<file path="config.mk">
export PLATFORM = ihp-sg13g2
export DESIGN_NAME = dmem_arbiter_flat
export DESIGN_NICKNAME = d
export VERILOG_FILES = /design/src/rtl/dmem_arbiter_if.sv /design/src/rtl/dmem_arbiter.sv /design/src/flat_wrapper.sv
export SDC_FILE = /design/constraint.sdc
export NUM_CORES = 1
export LEC_CHECK = 0
export BUFFER_PORTS_ARGS = -buffer_cell sg13g2_buf_1
export CELL_PAD_IN_SITES_DETAIL_PLACEMENT = 1
export CELL_PAD_IN_SITES_GLOBAL_PLACEMENT = 1
export CORE_MARGIN = 24
export CORE_UTILIZATION = 34
export DETAILED_ROUTE_END_ITERATION = 10
export PLACE_DENSITY_LB_ADDON = 0.2
export RECOVER_POWER = 25
export SLEW_MARGIN = 5
export SYNTH_ARGS = -nofsm -noshare
export SYNTH_HDL_FRONTEND = slang
export SYNTH_SLANG_ARGS = --single-unit
</file>
<file path="constraint.sdc">
create_clock -name clk -period 1.4 [get_ports clk]
set_clock_uncertainty 0.05 [all_clocks]
set_input_delay 0.14 -clock clk [delete_from_list [all_inputs] [get_ports clk]]
set_output_delay 0.14 -clock clk [all_outputs]
set_load 0.02 [all_outputs]
</file>
<file path="src/rtl/dmem_arbiter_if.sv">
// Requester-side bus of dmem_arbiter: two request/response channels.
// master = requester view, slave = arbiter view.
interface dmem_arbiter_if;
  logic        req0_valid;
  logic        req0_ready;
  logic [0:31] req0_addr;
  logic [31:0] req0_wdata;
  logic [2:0]  req0_memread;
  logic [1:0]  req0_memwrite;
  logic        rsp0_valid;
  logic [31:0] rsp0_rdata;
  logic        rsp0_err;

  logic        req1_valid;
  logic        req1_ready;
  logic [0:31] req1_addr;
  logic [31:0] req1_wdata;
  logic [2:0]  req1_memread;
  logic [1:0]  req1_memwrite;
  logic        rsp1_valid;
  logic [31:0] rsp1_rdata;
  logic        rsp1_err;

  modport master (
    output req0_valid, req0_addr, req0_wdata, req0_memread, req0_memwrite,
    output req1_valid, req1_addr, req1_wdata, req1_memread, req1_memwrite,
    input  req0_ready, rsp0_valid, rsp0_rdata, rsp0_err,
    input  req1_ready, rsp1_valid, rsp1_rdata, rsp1_err
  );

  modport slave (
    input  req0_valid, req0_addr, req0_wdata, req0_memread, req0_memwrite,
    input  req1_valid, req1_addr, req1_wdata, req1_memread, req1_memwrite,
    output req0_ready, rsp0_valid, rsp0_rdata, rsp0_err,
    output req1_ready, rsp1_valid, rsp1_rdata, rsp1_err
  );
endinterface

</file>
<file path="src/rtl/dmem_arbiter.sv">
// Two-requester round-robin arbiter in front of a single data memory port.
// Optional macro DMEM_ALIGN_CHECK_EN rejects word-misaligned addresses.
module dmem_arbiter #(
  parameter int unsigned MEM_BYTES = 2048
) (
  input  logic              clk,
  input  logic              rst_n,
  dmem_arbiter_if.slave     bus,
  output logic [31:0]       mem_address,
  output logic [31:0]       mem_writedata,
  output logic [2:0]        mem_MemRead,
  output logic [1:0]        mem_MemWrite,
  input  logic [31:0]       mem_data,
  output logic              busy
);

  localparam logic [1:0] IDLE  = 2'd0;
  localparam logic [1:0] ISSUE = 2'd1;
  localparam logic [1:0] RESP  = 2'd2;

  logic [1:0]  state;
  logic        last_grant;
  logic [31:0] cmd_addr;
  logic [31:0] cmd_wdata;
  logic [2:0]  cmd_rd;
  logic [1:0]  cmd_wr;
  logic        cmd_id;
  logic        cmd_bad;

  logic        sel;
  logic        accept;
  logic [0:31] sel_addr;
  logic [31:0] sel_wdata;
  logic [2:0]  sel_rd;
  logic [1:0]  sel_wr;

  // Range check is done in 33 bits so addresses near 2^32 cannot wrap into range.
  function automatic logic is_illegal(input logic [0:31] addr,
                                      input logic [2:0]  rd,
                                      input logic [1:0]  wr);
    logic        bad;
    logic [32:0] last_byte;
    last_byte = {1'b0, addr} + 33'd3;
    bad = ((rd != 3'b000) && (wr != 2'b00)) ||
          ((rd == 3'b000) && (wr == 2'b00)) ||
          (rd == 3'b001) || (rd == 3'b011) || (rd == 3'b101) ||
          (last_byte >= 33'(MEM_BYTES));
`ifdef DMEM_ALIGN_CHECK_EN
    bad = bad || (addr[30:31] != 2'b00);
`endif
    return bad;
  endfunction

  always_comb begin
    if (bus.req0_valid && bus.req1_valid) sel = ~last_grant;
    else                                  sel = ~bus.req0_valid;
    accept        = rst_n && (state == IDLE) && (bus.req0_valid || bus.req1_valid);
    bus.req0_ready = accept && !sel;
    bus.req1_ready = accept &&  sel;
    sel_addr  = sel ? bus.req1_addr     : bus.req0_addr;
    sel_wdata = sel ? bus.req1_wdata    : bus.req0_wdata;
    sel_rd    = sel ? bus.req1_memread  : bus.req0_memread;
    sel_wr    = sel ? bus.req1_memwrite : bus.req0_memwrite;
  end

  always_ff @(posedge clk) begin
    if (!rst_n) begin
      state      <= IDLE;
      last_grant <= 1'b1;
      cmd_addr   <= '0;
      cmd_wdata  <= '0;
      cmd_rd     <= '0;
      cmd_wr     <= '0;
      cmd_id     <= 1'b0;
      cmd_bad    <= 1'b0;
    end else begin
      case (state)
        IDLE: begin
          if (accept) begin
            cmd_addr   <= sel_addr;
            cmd_wdata  <= sel_wdata;
            cmd_rd     <= sel_rd;
            cmd_wr     <= sel_wr;
            cmd_id     <= sel;
            cmd_bad    <= is_illegal(sel_addr, sel_rd, sel_wr);
            last_grant <= sel;
            state      <= ISSUE;
          end
        end
        ISSUE:   state <= RESP;
        RESP:    state <= IDLE;
        default: state <= IDLE;
      endcase
    end
  end

  always_comb begin
    mem_address    = '0;
    mem_writedata  = '0;
    mem_MemRead    = '0;
    mem_MemWrite   = '0;
    bus.rsp0_valid = 1'b0;
    bus.rsp0_err   = 1'b0;
    bus.rsp0_rdata = '0;
    bus.rsp1_valid = 1'b0;
    bus.rsp1_err   = 1'b0;
    bus.rsp1_rdata = '0;
    busy           = (state != IDLE);
    if (state == ISSUE) begin
      mem_address   = cmd_addr;
      mem_writedata = cmd_wdata;
      if (!cmd_bad) begin
        mem_MemRead  = cmd_rd;
        mem_MemWrite = cmd_wr;
      end
    end else if (state == RESP) begin
      if (cmd_id) begin
        bus.rsp1_valid = 1'b1;
        bus.rsp1_err   = cmd_bad;
        bus.rsp1_rdata = (!cmd_bad && cmd_rd != 3'b000) ? mem_data : '0;
      end else begin
        bus.rsp0_valid = 1'b1;
        bus.rsp0_err   = cmd_bad;
        bus.rsp0_rdata = (!cmd_bad && cmd_rd != 3'b000) ? mem_data : '0;
      end
    end
  end

endmodule

</file>
<file path="src/flat_wrapper.sv">
// flat-port wrapper written by rule: the top's interface ports become plain ports
module dmem_arbiter_flat 
#(
  parameter int unsigned MEM_BYTES = 2048
)
  (clk, rst_n, mem_address, mem_writedata, mem_MemRead, mem_MemWrite, mem_data, busy, bus_req0_valid, bus_req0_addr, bus_req0_wdata, bus_req0_memread, bus_req0_memwrite, bus_req1_valid, bus_req1_addr, bus_req1_wdata, bus_req1_memread, bus_req1_memwrite, bus_req0_ready, bus_rsp0_valid, bus_rsp0_rdata, bus_rsp0_err, bus_req1_ready, bus_rsp1_valid, bus_rsp1_rdata, bus_rsp1_err);
  dmem_arbiter_if bus_i ();
  input  logic clk;
  input  logic rst_n;
  output logic [31:0] mem_address;
  output logic [31:0] mem_writedata;
  output logic [2:0] mem_MemRead;
  output logic [1:0] mem_MemWrite;
  input  logic [31:0] mem_data;
  output logic busy;
  input wire logic [$bits(bus_i.req0_valid)-1:0] bus_req0_valid;
  input wire logic [$bits(bus_i.req0_addr)-1:0] bus_req0_addr;
  input wire logic [$bits(bus_i.req0_wdata)-1:0] bus_req0_wdata;
  input wire logic [$bits(bus_i.req0_memread)-1:0] bus_req0_memread;
  input wire logic [$bits(bus_i.req0_memwrite)-1:0] bus_req0_memwrite;
  input wire logic [$bits(bus_i.req1_valid)-1:0] bus_req1_valid;
  input wire logic [$bits(bus_i.req1_addr)-1:0] bus_req1_addr;
  input wire logic [$bits(bus_i.req1_wdata)-1:0] bus_req1_wdata;
  input wire logic [$bits(bus_i.req1_memread)-1:0] bus_req1_memread;
  input wire logic [$bits(bus_i.req1_memwrite)-1:0] bus_req1_memwrite;
  output wire logic [$bits(bus_i.req0_ready)-1:0] bus_req0_ready;
  output wire logic [$bits(bus_i.rsp0_valid)-1:0] bus_rsp0_valid;
  output wire logic [$bits(bus_i.rsp0_rdata)-1:0] bus_rsp0_rdata;
  output wire logic [$bits(bus_i.rsp0_err)-1:0] bus_rsp0_err;
  output wire logic [$bits(bus_i.req1_ready)-1:0] bus_req1_ready;
  output wire logic [$bits(bus_i.rsp1_valid)-1:0] bus_rsp1_valid;
  output wire logic [$bits(bus_i.rsp1_rdata)-1:0] bus_rsp1_rdata;
  output wire logic [$bits(bus_i.rsp1_err)-1:0] bus_rsp1_err;
  assign bus_i.req0_valid = bus_req0_valid;
  assign bus_i.req0_addr = bus_req0_addr;
  assign bus_i.req0_wdata = bus_req0_wdata;
  assign bus_i.req0_memread = bus_req0_memread;
  assign bus_i.req0_memwrite = bus_req0_memwrite;
  assign bus_i.req1_valid = bus_req1_valid;
  assign bus_i.req1_addr = bus_req1_addr;
  assign bus_i.req1_wdata = bus_req1_wdata;
  assign bus_i.req1_memread = bus_req1_memread;
  assign bus_i.req1_memwrite = bus_req1_memwrite;
  assign bus_req0_ready = bus_i.req0_ready;
  assign bus_rsp0_valid = bus_i.rsp0_valid;
  assign bus_rsp0_rdata = bus_i.rsp0_rdata;
  assign bus_rsp0_err = bus_i.rsp0_err;
  assign bus_req1_ready = bus_i.req1_ready;
  assign bus_rsp1_valid = bus_i.rsp1_valid;
  assign bus_rsp1_rdata = bus_i.rsp1_rdata;
  assign bus_rsp1_err = bus_i.rsp1_err;
  dmem_arbiter #(.MEM_BYTES(MEM_BYTES)) u_core (.clk(clk), .rst_n(rst_n), .bus(bus_i), .mem_address(mem_address), .mem_writedata(mem_writedata), .mem_MemRead(mem_MemRead), .mem_MemWrite(mem_MemWrite), .mem_data(mem_data), .busy(busy));
endmodule
</file>
==> out/summary.md, run 1 <==
The flow ran to the end, but the final reports show violations. The checks that failed: max-fanout violations, negative setup slack. The run gives 0 as the number of antenna violations at the first check in global routing. The count of pins on the block boundary was 314. For this design the ratio of total power to cell area is 447 nW/um^2. Post-synthesis sequential element count: 74. Counting instances in the post-synthesis netlist gives the leading cell types as sg13g2_and2_1, sg13g2_a21oi_1, sg13g2_nand2_1, sg13g2_dfrbpq_1, sg13g2_o21ai_1. The largest total area in the synthesized netlist belongs to sg13g2_dfrbpq_1. Setup repair after global routing could not meet its margin everywhere. Clock tree synthesis inserted a total of 17 buffers. The residual DRC count came out at 0.

The depth of the worst register-to-register path was 10; the hold violation count in the final report was 0. CTS built an H-tree with a depth of 4. For the largest net degree at the start of global routing, the log shows 17. The relative slew slack came out at 89.5%. Max-cap violations in this run came to 0. The transition time of the tightest slew-check pin is 262 ps, and the max-fanout violation count is 1. The type of the most critical hold path was in -> reg. The first global-routing pass estimated 53000 um of wire. Relative to the synthesized area, the layout overhead comes to 60.4%.

For the setup slack of the critical path after layout, the log shows -154 ps. Dividing the synthesized area by the synthesized cell count gives 13.3 um^2. Of the total power, the share spent switching nets is 21.2%. The internal power of the cells totals 5.21 mW. Setup violations remaining at the end of the flow were counted as 73.

The core region is 26100 um^2. The tools report the latest clock arrival within the worst-skew pair as 300 ps. The number of distinct standard cells referenced by the synthesized netlist was 33. The number of max-slew violations in the final report was 0; the share of Yosys cell area claimed by the top area cell type was 39.3%. The die boundary height is 213 um, and the relative contribution of sequential cells to total power is 47.6%.

The share of post-route cells with drive strength above 1 was 16.0%; the initial standard-cell utilization of the core was 35.3%. After clock tree synthesis, the clock-pin slew on the worst setup and hold paths is 30 ps. Per report_power, the combinational group accounts for 14.5% of the total. After detailed routing, the average wire length per cell comes to 35.7 um. The main flop type after synthesis was sg13g2_dfrbpq_1. Summing internal, switching and leakage power gives 6.60 mW. The logs give 644 MHz for the peak clock frequency supported by timing and 0 for the global-route congestion overflow total. After synthesis, flip-flops and latches occupy 39.3% of the total area. In this run the tool buffered the top-level ports with 313 buffer cells. The worst hold path passes through 5 cells. The final layout contains 1336 nets. STA classifies the critical path endpoint as an output pin.

Summed over all nets, the half-perimeter wirelength after detailed placement is 30400 um. The final critical path time including I/O delays and setup works out to 1550 ps. For this block, the initial DRC count from the detailed router was 479. By instance count, the leading cell after synthesis is sg13g2_and2_1.

For the full die area, the log shows 45200 um^2. The tools report the global placer's final weighted congestion as 0.694. The switching power of the nets came out at 1.40 mW.

The number of tap cells inserted was 0. The tree built by TritonCTS fans out to 74 sinks. For the Yosys warning count, the log shows 1.

Of the available clock period, the critical path in the final layout requires 111%. The worst endpoint required time is 1210 ps, and the number of hold-repair buffers added at the cts stage is 0. Ranked by total cell area, the synthesized netlist is headed by sg13g2_dfrbpq_1, sg13g2_and2_1, sg13g2_a21oi_1.

The overall die width is 213 um. The category of the most critical setup path was reg -> out. Once detail routing completed, the nets flagged for antenna violations numbered 0.

The worst-case IR drop observed on VDD is 0.00443 V. Summing every instance area after synthesis gives 9220 um^2. In this run, the clock network consumes 37.8% of the power. For the final routed database, the setup TNS stands at -4690 ps. The worst setup path is launched from a flop.

Across every metal layer, demand over resource in global routing totals 10.7%. Synthesis handed over a netlist of 694 instances. In the final layout, the multi-input gates occupy 5200 um^2. The first TritonRoute pass finished after 4 iterations.

Clock tree root driver cell: sg13g2_buf_8. The analysis attributes to cell leakage a power of 707 nW. For the number of placement rows, the log shows 42. In the final layout, flip-flops and latches occupy 3630 um^2.

The maximum fanout encountered on the critical timing path came out at 7. The number of vias per cell after detailed routing is 5.74, and the diode insertion count for antenna repair is 0. The via count of the first global-routing pass came out at 6584. For the worst setup path, the data arrival time is 1360 ps.

TritonCTS built the clock tree. The longest clock path from root to sink contains 2 buffers. Fill cells in the final layout number 1893. Across all layers, the routed design uses 6695 vias. The routed design has 41600 um of wire.
## kinds of logic (layout without fill, tap and decap cells)
kind of cell	count (synthesis)	count (layout)	share of synthesized area, %
simple gates	394	394	37.9
flops	74	74	39.3
other cells	1	74	0.0787
buf+inv	59	458	5.20
compound gates	158	158	15.7
mux	4	4	1.22
xor+xnor	4	4	0.630
## state kept, by name, indices dropped and copies added, names as in the netlist
signal	count
u_core.cmd_addr	32
u_core.cmd_bad	1
u_core.cmd_id	1
u_core.cmd_rd	3
u_core.cmd_wdata	32
u_core.cmd_wr	2
u_core.last_grant	1
u_core.state	2
## cell type report
class | instances | area share, %
Inverter | 3 | 0.110
Clock inverter | 6 | 0.221
Clock buffer | 17 | 5.07
Timing Repair Buffer | 432 | 31.3
Tie cell | 74 | 3.63
Multi-Input combinational cell | 560 | 35.1
Sequential cell | 74 | 24.6
## critical path: stages (launching register included)
cell	delay (ps)
sg13g2_dfrbpq_2	190
sg13g2_nor2b_2	110
sg13g2_nor2b_2	130
sg13g2_and2_2	230
sg13g2_buf_1	150
sg13g2_and2_1	150
sg13g2_buf_8	110
## power groups by stage
stage | clock network (mW) | logic, mW | registers, mW
2_1_floorplan | 0 | 0.483 | 3.14
3_3_place_gp | 0 | 0.826 | 3.16
3_5_place_dp | 0 | 0.842 | 3.17
4_1_cts | 2.51 | 0.895 | 3.14
5_1_grt | 2.64 | 1.06 | 3.16
6_report | 2.50 | 0.961 | 3.14
## per-stage QoR
| step | cells | util (%) | setup WS, ps | hold slack, ps | instance area [um^2] |
|---|---|---|---|---|---|
| 3_5_place_dp | 1120 | 47.1 | -84.6 | 229 | 12300 |
| 6_report | 1166 | 56.6 | -154 | 25.7 | 14800 |
| 4_1_cts | 1153 | 53.3 | -55.6 | 1.53 | 13900 |
| 3_3_place_gp | 1120 | 47.1 | -59.8 | 225 | 12300 |
| 2_1_floorplan | 767 | - | 190 | 216 | 9750 |
| 5_1_grt | 1166 | 56.6 | -233 | 8.03 | 14800 |
## placed cells by master, fill, tap and decap left out, types with 15 or more instances in the layout
master             n
sg13g2_dfrbpq_1   71
sg13g2_tiehi      74
sg13g2_o21ai_1    45
sg13g2_buf_16     19
sg13g2_buf_1     306
sg13g2_nand2_1    77
sg13g2_nor2b_1    33
sg13g2_and2_2     25
sg13g2_a21oi_1   103
sg13g2_buf_8      77
sg13g2_and2_1    155
sg13g2_nor2_1     15
sg13g2_nand3_1    43
sg13g2_buf_2      38
## worst paths after layout
kind / endpoint / start / slack (ps)
setup / recovery: bus_rsp0_rdata[2] / u_core.state[1] / -150
setup reg to reg: u_core.cmd_addr[28] / u_core.state[1] / -70
hold reg to reg: u_core.cmd_addr[14] / u_core.cmd_addr[14] / 240
hold / removal: u_core.cmd_wdata[5] / bus_req0_wdata[5] / 30
## metal layers
| metal | global-route usage [%] | routed length [um] | vias to the layer above |
|---|---|---|---|
| Metal1 | - | - | 3250 |
| Metal2 | 27.8 | 22400 | 3172 |
| Metal3 | 16.3 | 16600 | 268 |
| Metal4 | 0.107 | 2490 | 5 |
| Metal5 | 0 | 52 | - |
## what timing repair did
action | 4_1_cts | 5_1_grt
setup buffers | 10 | 15
resized for setup | 159 | 117
pin swaps | 23 | 14
setup endpoints to repair | 132 | 149
(Power assumes the default switching activity.)
==> run 2: changes to the inputs <==
ABC_AREA = 1   (was unset)
PLACE_DENSITY = 0.91   (was unset)
PLACE_DENSITY_LB_ADDON = unset   (was 0.2)
==> run 2 against run 1 <==
Compared with the run above:
- the run still ends with max-fanout violations, negative setup slack unresolved
- cell area rose by 16%
- synthesized area rose by 4.5%
- flip-flop and latch count did not move
- total power rose by 14%
- synthesized cell count rose by 12%
- global-route usage rose by 0.65 points
- maximum frequency fell by 19%
- non-clock buffer count rose by 157
- largest power group unchanged
- highest routed layer is now Metal4
==> out/summary.md, run 2 <==
The run gives 0 (unchanged) as the number of max-cap violations. The area growth from synthesis to layout is 78.1% (was 60.4%). Registers with the most flip-flops: u_core.cmd_addr (32), u_core.cmd_wdata (32), u_core.cmd_rd (3) (unchanged).

The number of violations reported at the end of detailed-routing iteration 0 was 575 (was 479); the clock transition time at the flip-flop clock pins of the worst setup and hold paths was 30 ps (about the same). The number of max-slew violations in the final report was 0 (unchanged); the residual DRC count was 0 (unchanged). The run gives 1569 (was 1336) as the final net count.

The post-layout instance area came out at 17200 um^2 (was 14800 um^2). The main flop type after synthesis is sg13g2_dfrbpq_1 (unchanged). The sequential cell area in the final layout came out at 3630 um^2 (about the same). The transition time of the tightest slew-check pin is 268 ps (was 262 ps).

The diode insertion count for antenna repair is 0 (unchanged). The logs give 600 nW (was 707 nW) for the static leakage power and 9630 um^2 (was 9220 um^2) for the post-synthesis instance area. The tools report the total power as 7.55 mW (was 6.60 mW). Failing checks: max-fanout violations, negative setup slack (unchanged). For the setup slack of the critical path after layout, the log shows -528 ps (was -154 ps). The placed standard-cell area is 13400 um^2 (was 12300 um^2). The cell repeated most along the worst path is sg13g2_nand2_2 (was sg13g2_nor2b_2). The largest net degree at the start of global routing is 17 (unchanged). Final critical path time including I/O delays and setup: 1930 ps (was 1550 ps). The logs give 4 (unchanged) for the maximum level of the CTS H-tree and 17 (unchanged) for the number of buffers created by CTS. Latest clock arrival within the worst-skew pair: 300 ps (about the same). TritonCTS built the clock tree.

Hold violation count in the final report: 0 (unchanged). The share of Yosys cell area claimed by the top area cell type is 37.6% (was 39.3%), and the number of cells in the design after placement is 1283 (was 1120). The run gives 7571 (was 6584) as the via count of the first global-routing pass. For the initial standard-cell utilization of the core, the log shows 35.3% (about the same). The first-pass iteration count of the detailed router was 5 (was 4).

The power per cell area came out at 440 nW/um^2 (was 447 nW/um^2). The combined area of the multi-input logic cells was 5480 um^2 (was 5200 um^2). The critical path launch point is u_core.last_grant (was u_core.state[1]). For the number of cells produced by synthesis, the log shows 775 (was 694). The count of nets left with antenna violations after detail routing was 0 (unchanged). The number of distinct standard cells referenced by the synthesized netlist was 29 (was 33); the final wirelength was 49600 um (was 41600 um).

Library cell occupying the most area in the post-synthesis netlist: sg13g2_dfrbpq_1 (unchanged). Final clock period utilization by the worst path: 138% (was 111%). The average cell area after synthesis was 12.4 um^2 (was 13.3 um^2); the number of vias per cell after detailed routing was 5.87 (was 5.74). Setup repair after global routing could not meet its margin everywhere. The part of the Yosys area used for sequential elements came out at 37.6% (was 39.3%). Number of non-filler instances in the completed layout: 1399 (was 1166).

The clock tree buffer depth is 2 (unchanged). The overall die width is 216 um (was 213 um). Top post-synthesis cells by count: sg13g2_nand2_1, sg13g2_inv_1, sg13g2_nor3_1, sg13g2_nor2_1, sg13g2_dfrbpq_1 (was sg13g2_and2_1, sg13g2_a21oi_1, sg13g2_nand2_1, sg13g2_dfrbpq_1, sg13g2_o21ai_1).

The tools report the clock tree root driver cell as sg13g2_buf_8 (unchanged). The post-synthesis sequential element count was 74 (unchanged); the full die area was 46800 um^2 (was 45200 um^2). The tools report the capturing instance or port of the critical path as u_core.cmd_bad (was bus_rsp0_rdata[2]). Top library cells by usage in the layout, fill and taps aside: sg13g2_buf_1, sg13g2_buf_2, sg13g2_inv_1, sg13g2_nand2_1 (was sg13g2_buf_1, sg13g2_and2_1, sg13g2_a21oi_1, sg13g2_nand2_1, sg13g2_buf_8). The gate family responsible for the most delay along the worst path was simple AND/OR/NAND/NOR gates (unchanged).

The relative slew slack is 89.3% (was 89.5%). The launch instance of the worst register-to-register path was u_core.last_grant (was u_core.state[1]). The estimated wirelength of the detail-placed design came out at 31100 um (was 30400 um). Endpoint of the most critical register-to-register path: u_core.cmd_bad (was u_core.cmd_addr[28]). Cell breakdown of the critical path: inv_4, nand2_2, nand2_2, buf_8, buf_2, nand2b_1, nand2_2, inv_1, nand2_2, nor2_2, nand3_1, nor2_2, buf_1, nand2_1, nand2_1, nand2_2, nand2_2, nor2_2, nand2_2, nor3_2, nor2b_2 (was nor2b_2, nor2b_2, and2_2, buf_1, and2_1, buf_8). The number of antenna violations at the first check in global routing was 0 (unchanged).

The critical path data arrival time was 2060 ps (was 1360 ps); the maximum fanout encountered on the critical timing path was 6 (was 7). Die boundary height: 216 um (was 213 um). The max-fanout violation count was 1 (unchanged); the detailed-route wire length per cell was 35.5 um (was 35.7 um). Most common library cell in the layout ignoring fill and taps: sg13g2_buf_1 (unchanged). The final total negative setup slack was -6590 ps (was -4690 ps).

Main area contributors after synthesis: sg13g2_dfrbpq_1, sg13g2_nand2_1, sg13g2_nor3_1 (was sg13g2_dfrbpq_1, sg13g2_and2_1, sg13g2_a21oi_1). The number of placement rows is 43 (was 42). The logs give 2001 (was 1893) for the number of inserted filler cells in the final layout and 11.4% (was 10.7%) for the global router's overall resource usage.

The quantity of I/O buffers inserted on ports is 313 (unchanged). The run gives 8210 (was 6695) as the total via count in the routed design. The global-route congestion overflow total was 0 (unchanged); the number of tap cells inserted was 0 (unchanged). Cell with the most instances after synthesis: sg13g2_nand2_1 (was sg13g2_and2_1). The global-route wire length before repair came out at 59800 um (was 53000 um). For the highest ir drop seen on vdd, the log shows 0.0142 V (was 0.00443 V). The type of the most critical hold path is in -> reg (unchanged). The cell with the largest stage delay on the worst path was sg13g2_dfrbpq_2 (was sg13g2_and2_2).

The number of setup violations in the final report is 85 (was 73). The endpoint type of the worst setup path is a flop (was an output pin). The tools report the startpoint kind of the worst setup timing path as a flop (unchanged).

The depth of the worst register-to-register path is 21 (was 10). The worst endpoint required time is 1530 ps (was 1210 ps), and the largest stage delay on the critical path is 190 ps (was 230 ps). The peak clock frequency supported by timing was 519 MHz (was 644 MHz). The flow ran to the end, but the final reports show violations. For the internal reg-to-reg setup slack, the log shows -530 ps (was -70 ps).

The logs give 0.630 (was 0.694) for the global placer's final weighted congestion and 314 (unchanged) for the count of pins on the block boundary. The Yosys warning count was 1 (unchanged); the number of buffer and inverter instances along the worst setup path was 5 (was 2). For the core box area, the log shows 27300 um^2 (was 26100 um^2).

The number of sinks on the clock net was 74 (unchanged). Total number of cells along the worst setup path: 21 (was 6). The share of post-route cells with drive strength above 1 is 26.2% (was 16.0%). Category of the most critical setup path: reg -> reg (was reg -> out).
## run 2: cell types whose count changed in the layout (fill, tap and decap cells not counted), moves of 26 or more
cell / previous run / this run
sg13g2_and2_1: 155 / 2
sg13g2_buf_2: 38 / 132
sg13g2_a21oi_1: 103 / 18
sg13g2_inv_1: 9 / 90
sg13g2_nor3_2: 0 / 74
sg13g2_buf_1: 306 / 359
sg13g2_nor2_1: 15 / 68
sg13g2_buf_8: 77 / 46
sg13g2_nand2b_1: 2 / 31
sg13g2_nand2_2: 0 / 26
## run 2: per-layer routing
layer / track usage (%) / wire length [um] / up-vias
Metal5: 0 / 0 / -
Metal2: 29.4 / 26900 / 4064
Metal4: 1.20 / 3930 / 0
Metal1: - / - / 3756
Metal3: 16.5 / 18900 / 390
## run 2: kinds of logic after synthesis
kind of cell / synth area share (%)
simple gates: 37.8
buf+inv: 12.3
compound gates: 12.0
flops: 37.6
mux: 0.188
other cells: 0.0753
## run 2: cell type report
class / instances / area share, %
inverter: 94 / 3.21
clock buffer: 17 / 4.37
multi-input combinational: 545 / 32.0
sequential: 74 / 21.2
clock inverter: 6 / 0.190
tie: 74 / 3.13
timing repair buffer: 589 / 36.0
## run 2: worst min-delay path by stage
stage,cells past startpoint,slack [ps],end,startpoint
after floorplan,2,200,u_core.cmd_wdata[0],bus_req0_wdata[0]
after global placement,2,230,u_core.cmd_addr[2],u_core.cmd_addr[2]
after detailed placement,2,240,u_core.cmd_wr[0],u_core.cmd_wr[0]
after CTS,3,2,u_core.cmd_wdata[5],bus_req1_wdata[5]
after global routing,3,-1,u_core.cmd_wdata[8],bus_req1_wdata[8]
final,3,30,u_core.cmd_wdata[22],bus_req0_wdata[22]
## run 2: timing repair
action                     4_1_cts  5_1_grt
resized for setup              113      279
hold buffers                    25        0
setup buffers                   29       55
pin swaps                       18       78
hold endpoints to repair        19        0
setup endpoints to repair      162      162
## run 2: where the power goes
group	internal [mW]	switching [mW]
Clock	1.72	0.792
Combinational	0.878	0.973
Sequential	3.11	0.0729
## run 2: metrics by stage
| step | util (%) | worst slack (ps) | hold WS [ps] |
|---|---|---|---|
| 2_1_floorplan | - | -173 | 204 |
| 3_3_place_gp | 49.2 | -264 | 232 |
| 3_5_place_dp | 49.2 | -393 | 237 |
| 4_1_cts | 55.9 | -365 | 1.69 |
| 5_1_grt | 62.8 | -659 | -1.38 |
| 6_report | 62.8 | -528 | 32.7 |
## run 2: worst min-delay path, stage by stage
cell and delay, ps:
sg13g2_buf_1 50, sg13g2_a221oi_1 80, sg13g2_nor2_1 50
==> run 3: changes to the inputs <==
CORE_ASPECT_RATIO = 0.9   (was unset)
==> run 3 against run 2 <==
Compared with the run above:
- via count is 0.50% higher
- utilization shrank 1.6 points
- global-route usage grew 0.072 points
- largest cell class unchanged
- non-clock buffer count increased by 5
- flip-flop and latch count is the same
- hold slack worse by 18 ps
- the run still ends with max-fanout violations, negative setup slack unresolved
- die area about the same
- sequential power barely moved
==> out/summary.md, run 3 (synthesis gave the netlist of run 2 again) <==
The hold violation count in the final report was 0 (unchanged); the total Metal4 wirelength after detailed routing was 3280 um (was 3930 um). The number of placement rows was 41 (was 43). The run gives 17 (unchanged) as the number of buffers created by CTS.

The logs give 5 (unchanged) for the first-pass iteration count of the detailed router and 314 (unchanged) for the count of pins on the block boundary. The logs give 0 (unchanged) for the diode insertion count for antenna repair and -585 ps (was -528 ps) for the setup slack of the critical path after layout. The tools report the initial standard-cell utilization of the core as 35.1% (was 35.3%).

The number of max-slew violations in the final report came out at 0 (unchanged). The worst endpoint required time is 1530 ps (about the same). The logs give 88.9% (was 89.3%) for the relative slew slack and 290 ps (was 300 ps) for the latest clock arrival within the worst-skew pair.

Failing checks: max-fanout violations, negative setup slack (unchanged). Detailed-route wire length per cell: 35.0 um (was 35.5 um). The final wirelength came out at 49200 um (was 49600 um).

The number of sinks on the clock net was 74 (unchanged). The clock tree root driver cell was sg13g2_buf_8 (unchanged). The category of the most critical setup path is reg -> reg (unchanged). The run gives 1404 (was 1399) as the number of non-filler instances in the completed layout. The total via count in the routed design was 8251 (was 8210). For the final net count, the log shows 1574 (was 1569). The run gives 1283 (unchanged) as the number of cells in the design after placement. Startpoint kind of the worst setup timing path: a flop (unchanged). Registers with the most flip-flops: u_core.cmd_addr (32), u_core.cmd_wdata (32), u_core.cmd_rd (3) (unchanged). The number of antenna violations at the first check in global routing was 0 (unchanged); the power per cell area was 448 nW/um^2 (was 440 nW/um^2).

The tools report the core utilization of the finished layout as 61.2% (was 62.8%). Top library cells by usage in the layout, fill and taps aside: sg13g2_buf_1, sg13g2_buf_2, sg13g2_nand2_1, sg13g2_inv_1, sg13g2_tiehi (was sg13g2_buf_1, sg13g2_buf_2, sg13g2_inv_1, sg13g2_nand2_1). For the total power, the log shows 7.53 mW (was 7.55 mW). The number of tap cells inserted was 0 (unchanged); the full die area was 46800 um^2 (about the same).

Setup repair after global routing could not meet its margin everywhere. The run gives 0.00940 V (was 0.0142 V) as the highest ir drop seen on vdd. The highest metal layer used by the detailed router is Metal5 (was Metal4). The via count of the first global-routing pass was 7619 (was 7571); the area growth from synthesis to layout was 74.4% (was 78.1%). The final critical path time including I/O delays and setup is 1990 ps (was 1930 ps).

For the global router's overall resource usage, the log shows 11.5% (was 11.4%). The most common library cell in the layout ignoring fill and taps is sg13g2_buf_1 (unchanged). The clock transition time at the flip-flop clock pins of the worst setup and hold paths is 30 ps (about the same), and the number of vias per cell after detailed routing is 5.88 (was 5.87). The transition time of the tightest slew-check pin was 278 ps (was 268 ps). The logs give 133 (was 85) for the number of setup violations in the final report and -590 ps (was -530 ps) for the internal reg-to-reg setup slack. The overall die width was 225 um (was 216 um). The die boundary height was 208 um (was 216 um). Global-route wire length before repair: 59700 um (was 59800 um). The tools report the clock tree buffer depth as 2 (unchanged). The post-layout instance area is 16800 um^2 (was 17200 um^2). TritonCTS built the clock tree. The type of the most critical hold path was in -> reg (unchanged).

The count of nets left with antenna violations after detail routing is 0 (unchanged). The logs give -10690 ps (was -6590 ps) for the final total negative setup slack and 0 (unchanged) for the global-route congestion overflow total. The endpoint type of the worst setup path was a flop (unchanged). The maximum level of the CTS H-tree was 4 (unchanged); the max-fanout violation count was 1 (unchanged). The critical path data arrival time was 2120 ps (was 2060 ps); the post-placement setup slack was -440 ps (was -393 ps).

The final clock period utilization by the worst path is 142% (was 138%). The tools report the Metal2 routed wirelength after detailed routing as 26800 um (was 26900 um). The detailed-routed wire length on Metal3 was 19100 um (was 18900 um); the residual DRC count was 0 (unchanged). The maximum fanout encountered on the critical timing path was 7 (was 6). The hold slack is 14.5 ps (was 32.7 ps). Quantity of I/O buffers inserted on ports: 313 (unchanged). The logs give 0.648 (was 0.630) for the global placer's final weighted congestion and 620 nW (was 600 nW) for the static leakage power. The share of post-route cells with drive strength above 1 came out at 22.3% (was 26.2%).

For the number of inserted filler cells in the final layout, the log shows 2029 (was 2001). The number of max-cap violations was 0 (unchanged). The placed standard-cell area came out at 13300 um^2 (was 13400 um^2).

The run finished, with violations left. The peak clock frequency supported by timing was 504 MHz (was 519 MHz). The tools report the largest net degree at the start of global routing as 17 (unchanged).

The number of violations reported at the end of detailed-routing iteration 0 was 718 (was 575); the core box area was 27500 um^2 (was 27300 um^2). The estimated wirelength of the detail-placed design was 31400 um (was 31100 um).
## run 3: cell types whose count changed in the layout (fill, tap and decap cells not counted), moves of 5 or more
cell / change
sg13g2_nor2b_2: -5
sg13g2_nor3_1: +5
sg13g2_nor3_2: -5
sg13g2_buf_2: -19
sg13g2_buf_1: +36
sg13g2_buf_8: -11
sg13g2_nor2b_1: +5
## run 3: worst paths after layout
path / from / end / depth (start not counted)
worst max register to register: u_core.last_grant / u_core.cmd_bad / 19
worst max-delay path: u_core.last_grant / u_core.cmd_bad / 19
worst min-delay path: bus_req1_wdata[21] / u_core.cmd_wdata[21] / 3
worst min register to register: u_core.cmd_addr[26] / u_core.cmd_addr[26] / 2
## run 3: where the power goes
part / switching [mW] / internal, mW / total, mW
logic: 0.977 / 0.843 / 1.82
registers: 0.0790 / 3.11 / 3.19
clock network: 0.795 / 1.72 / 2.52
total: 1.85 / 5.67 / 7.53
## run 3: worst max-delay path: stages (launching register included)
cell,delay (ps)
sg13g2_dfrbpq_2,190
sg13g2_inv_4,30
sg13g2_nand2_2,40
sg13g2_nand2_2,140
sg13g2_buf_1,110
sg13g2_buf_1,60
sg13g2_nand2b_1,50
sg13g2_nand2_2,80
sg13g2_inv_1,50
sg13g2_nand2_2,50
sg13g2_nor2_2,110
sg13g2_nand4_1,290
sg13g2_nand2_1,90
sg13g2_nand2_1,70
sg13g2_nor2_1,80
sg13g2_nand2_1,90
sg13g2_nor2_2,90
sg13g2_nand2_2,60
sg13g2_nor3_2,100
sg13g2_nor2b_2,40
## run 3: layout make-up
class	count	area, um^2	share of cell area, %
Sequential cell	74	3630	21.6
Tie cell	74	537	3.20
Clock inverter	6	32.7	0.194
Inverter	94	539	3.21
Timing Repair Buffer	594	5930	35.3
Clock buffer	17	749	4.46
Multi-Input combinational cell	545	5380	32.0
## run 3: what timing repair did
action,CTS,global route
cloned,0,0
hold endpoints to repair,22,1
setup endpoints to repair,177,153
hold buffers,25,1
resized for setup,183,154
pin swaps,16,50
setup buffers,23,50
## run 3: routing by layer
metal / vias to the layer above / track usage [%]
Metal1: 3770 / -
Metal3: 395 / 16.7
Metal2: 4084 / 30.4
Metal5: - / 0
Metal4: 2 / 0.486
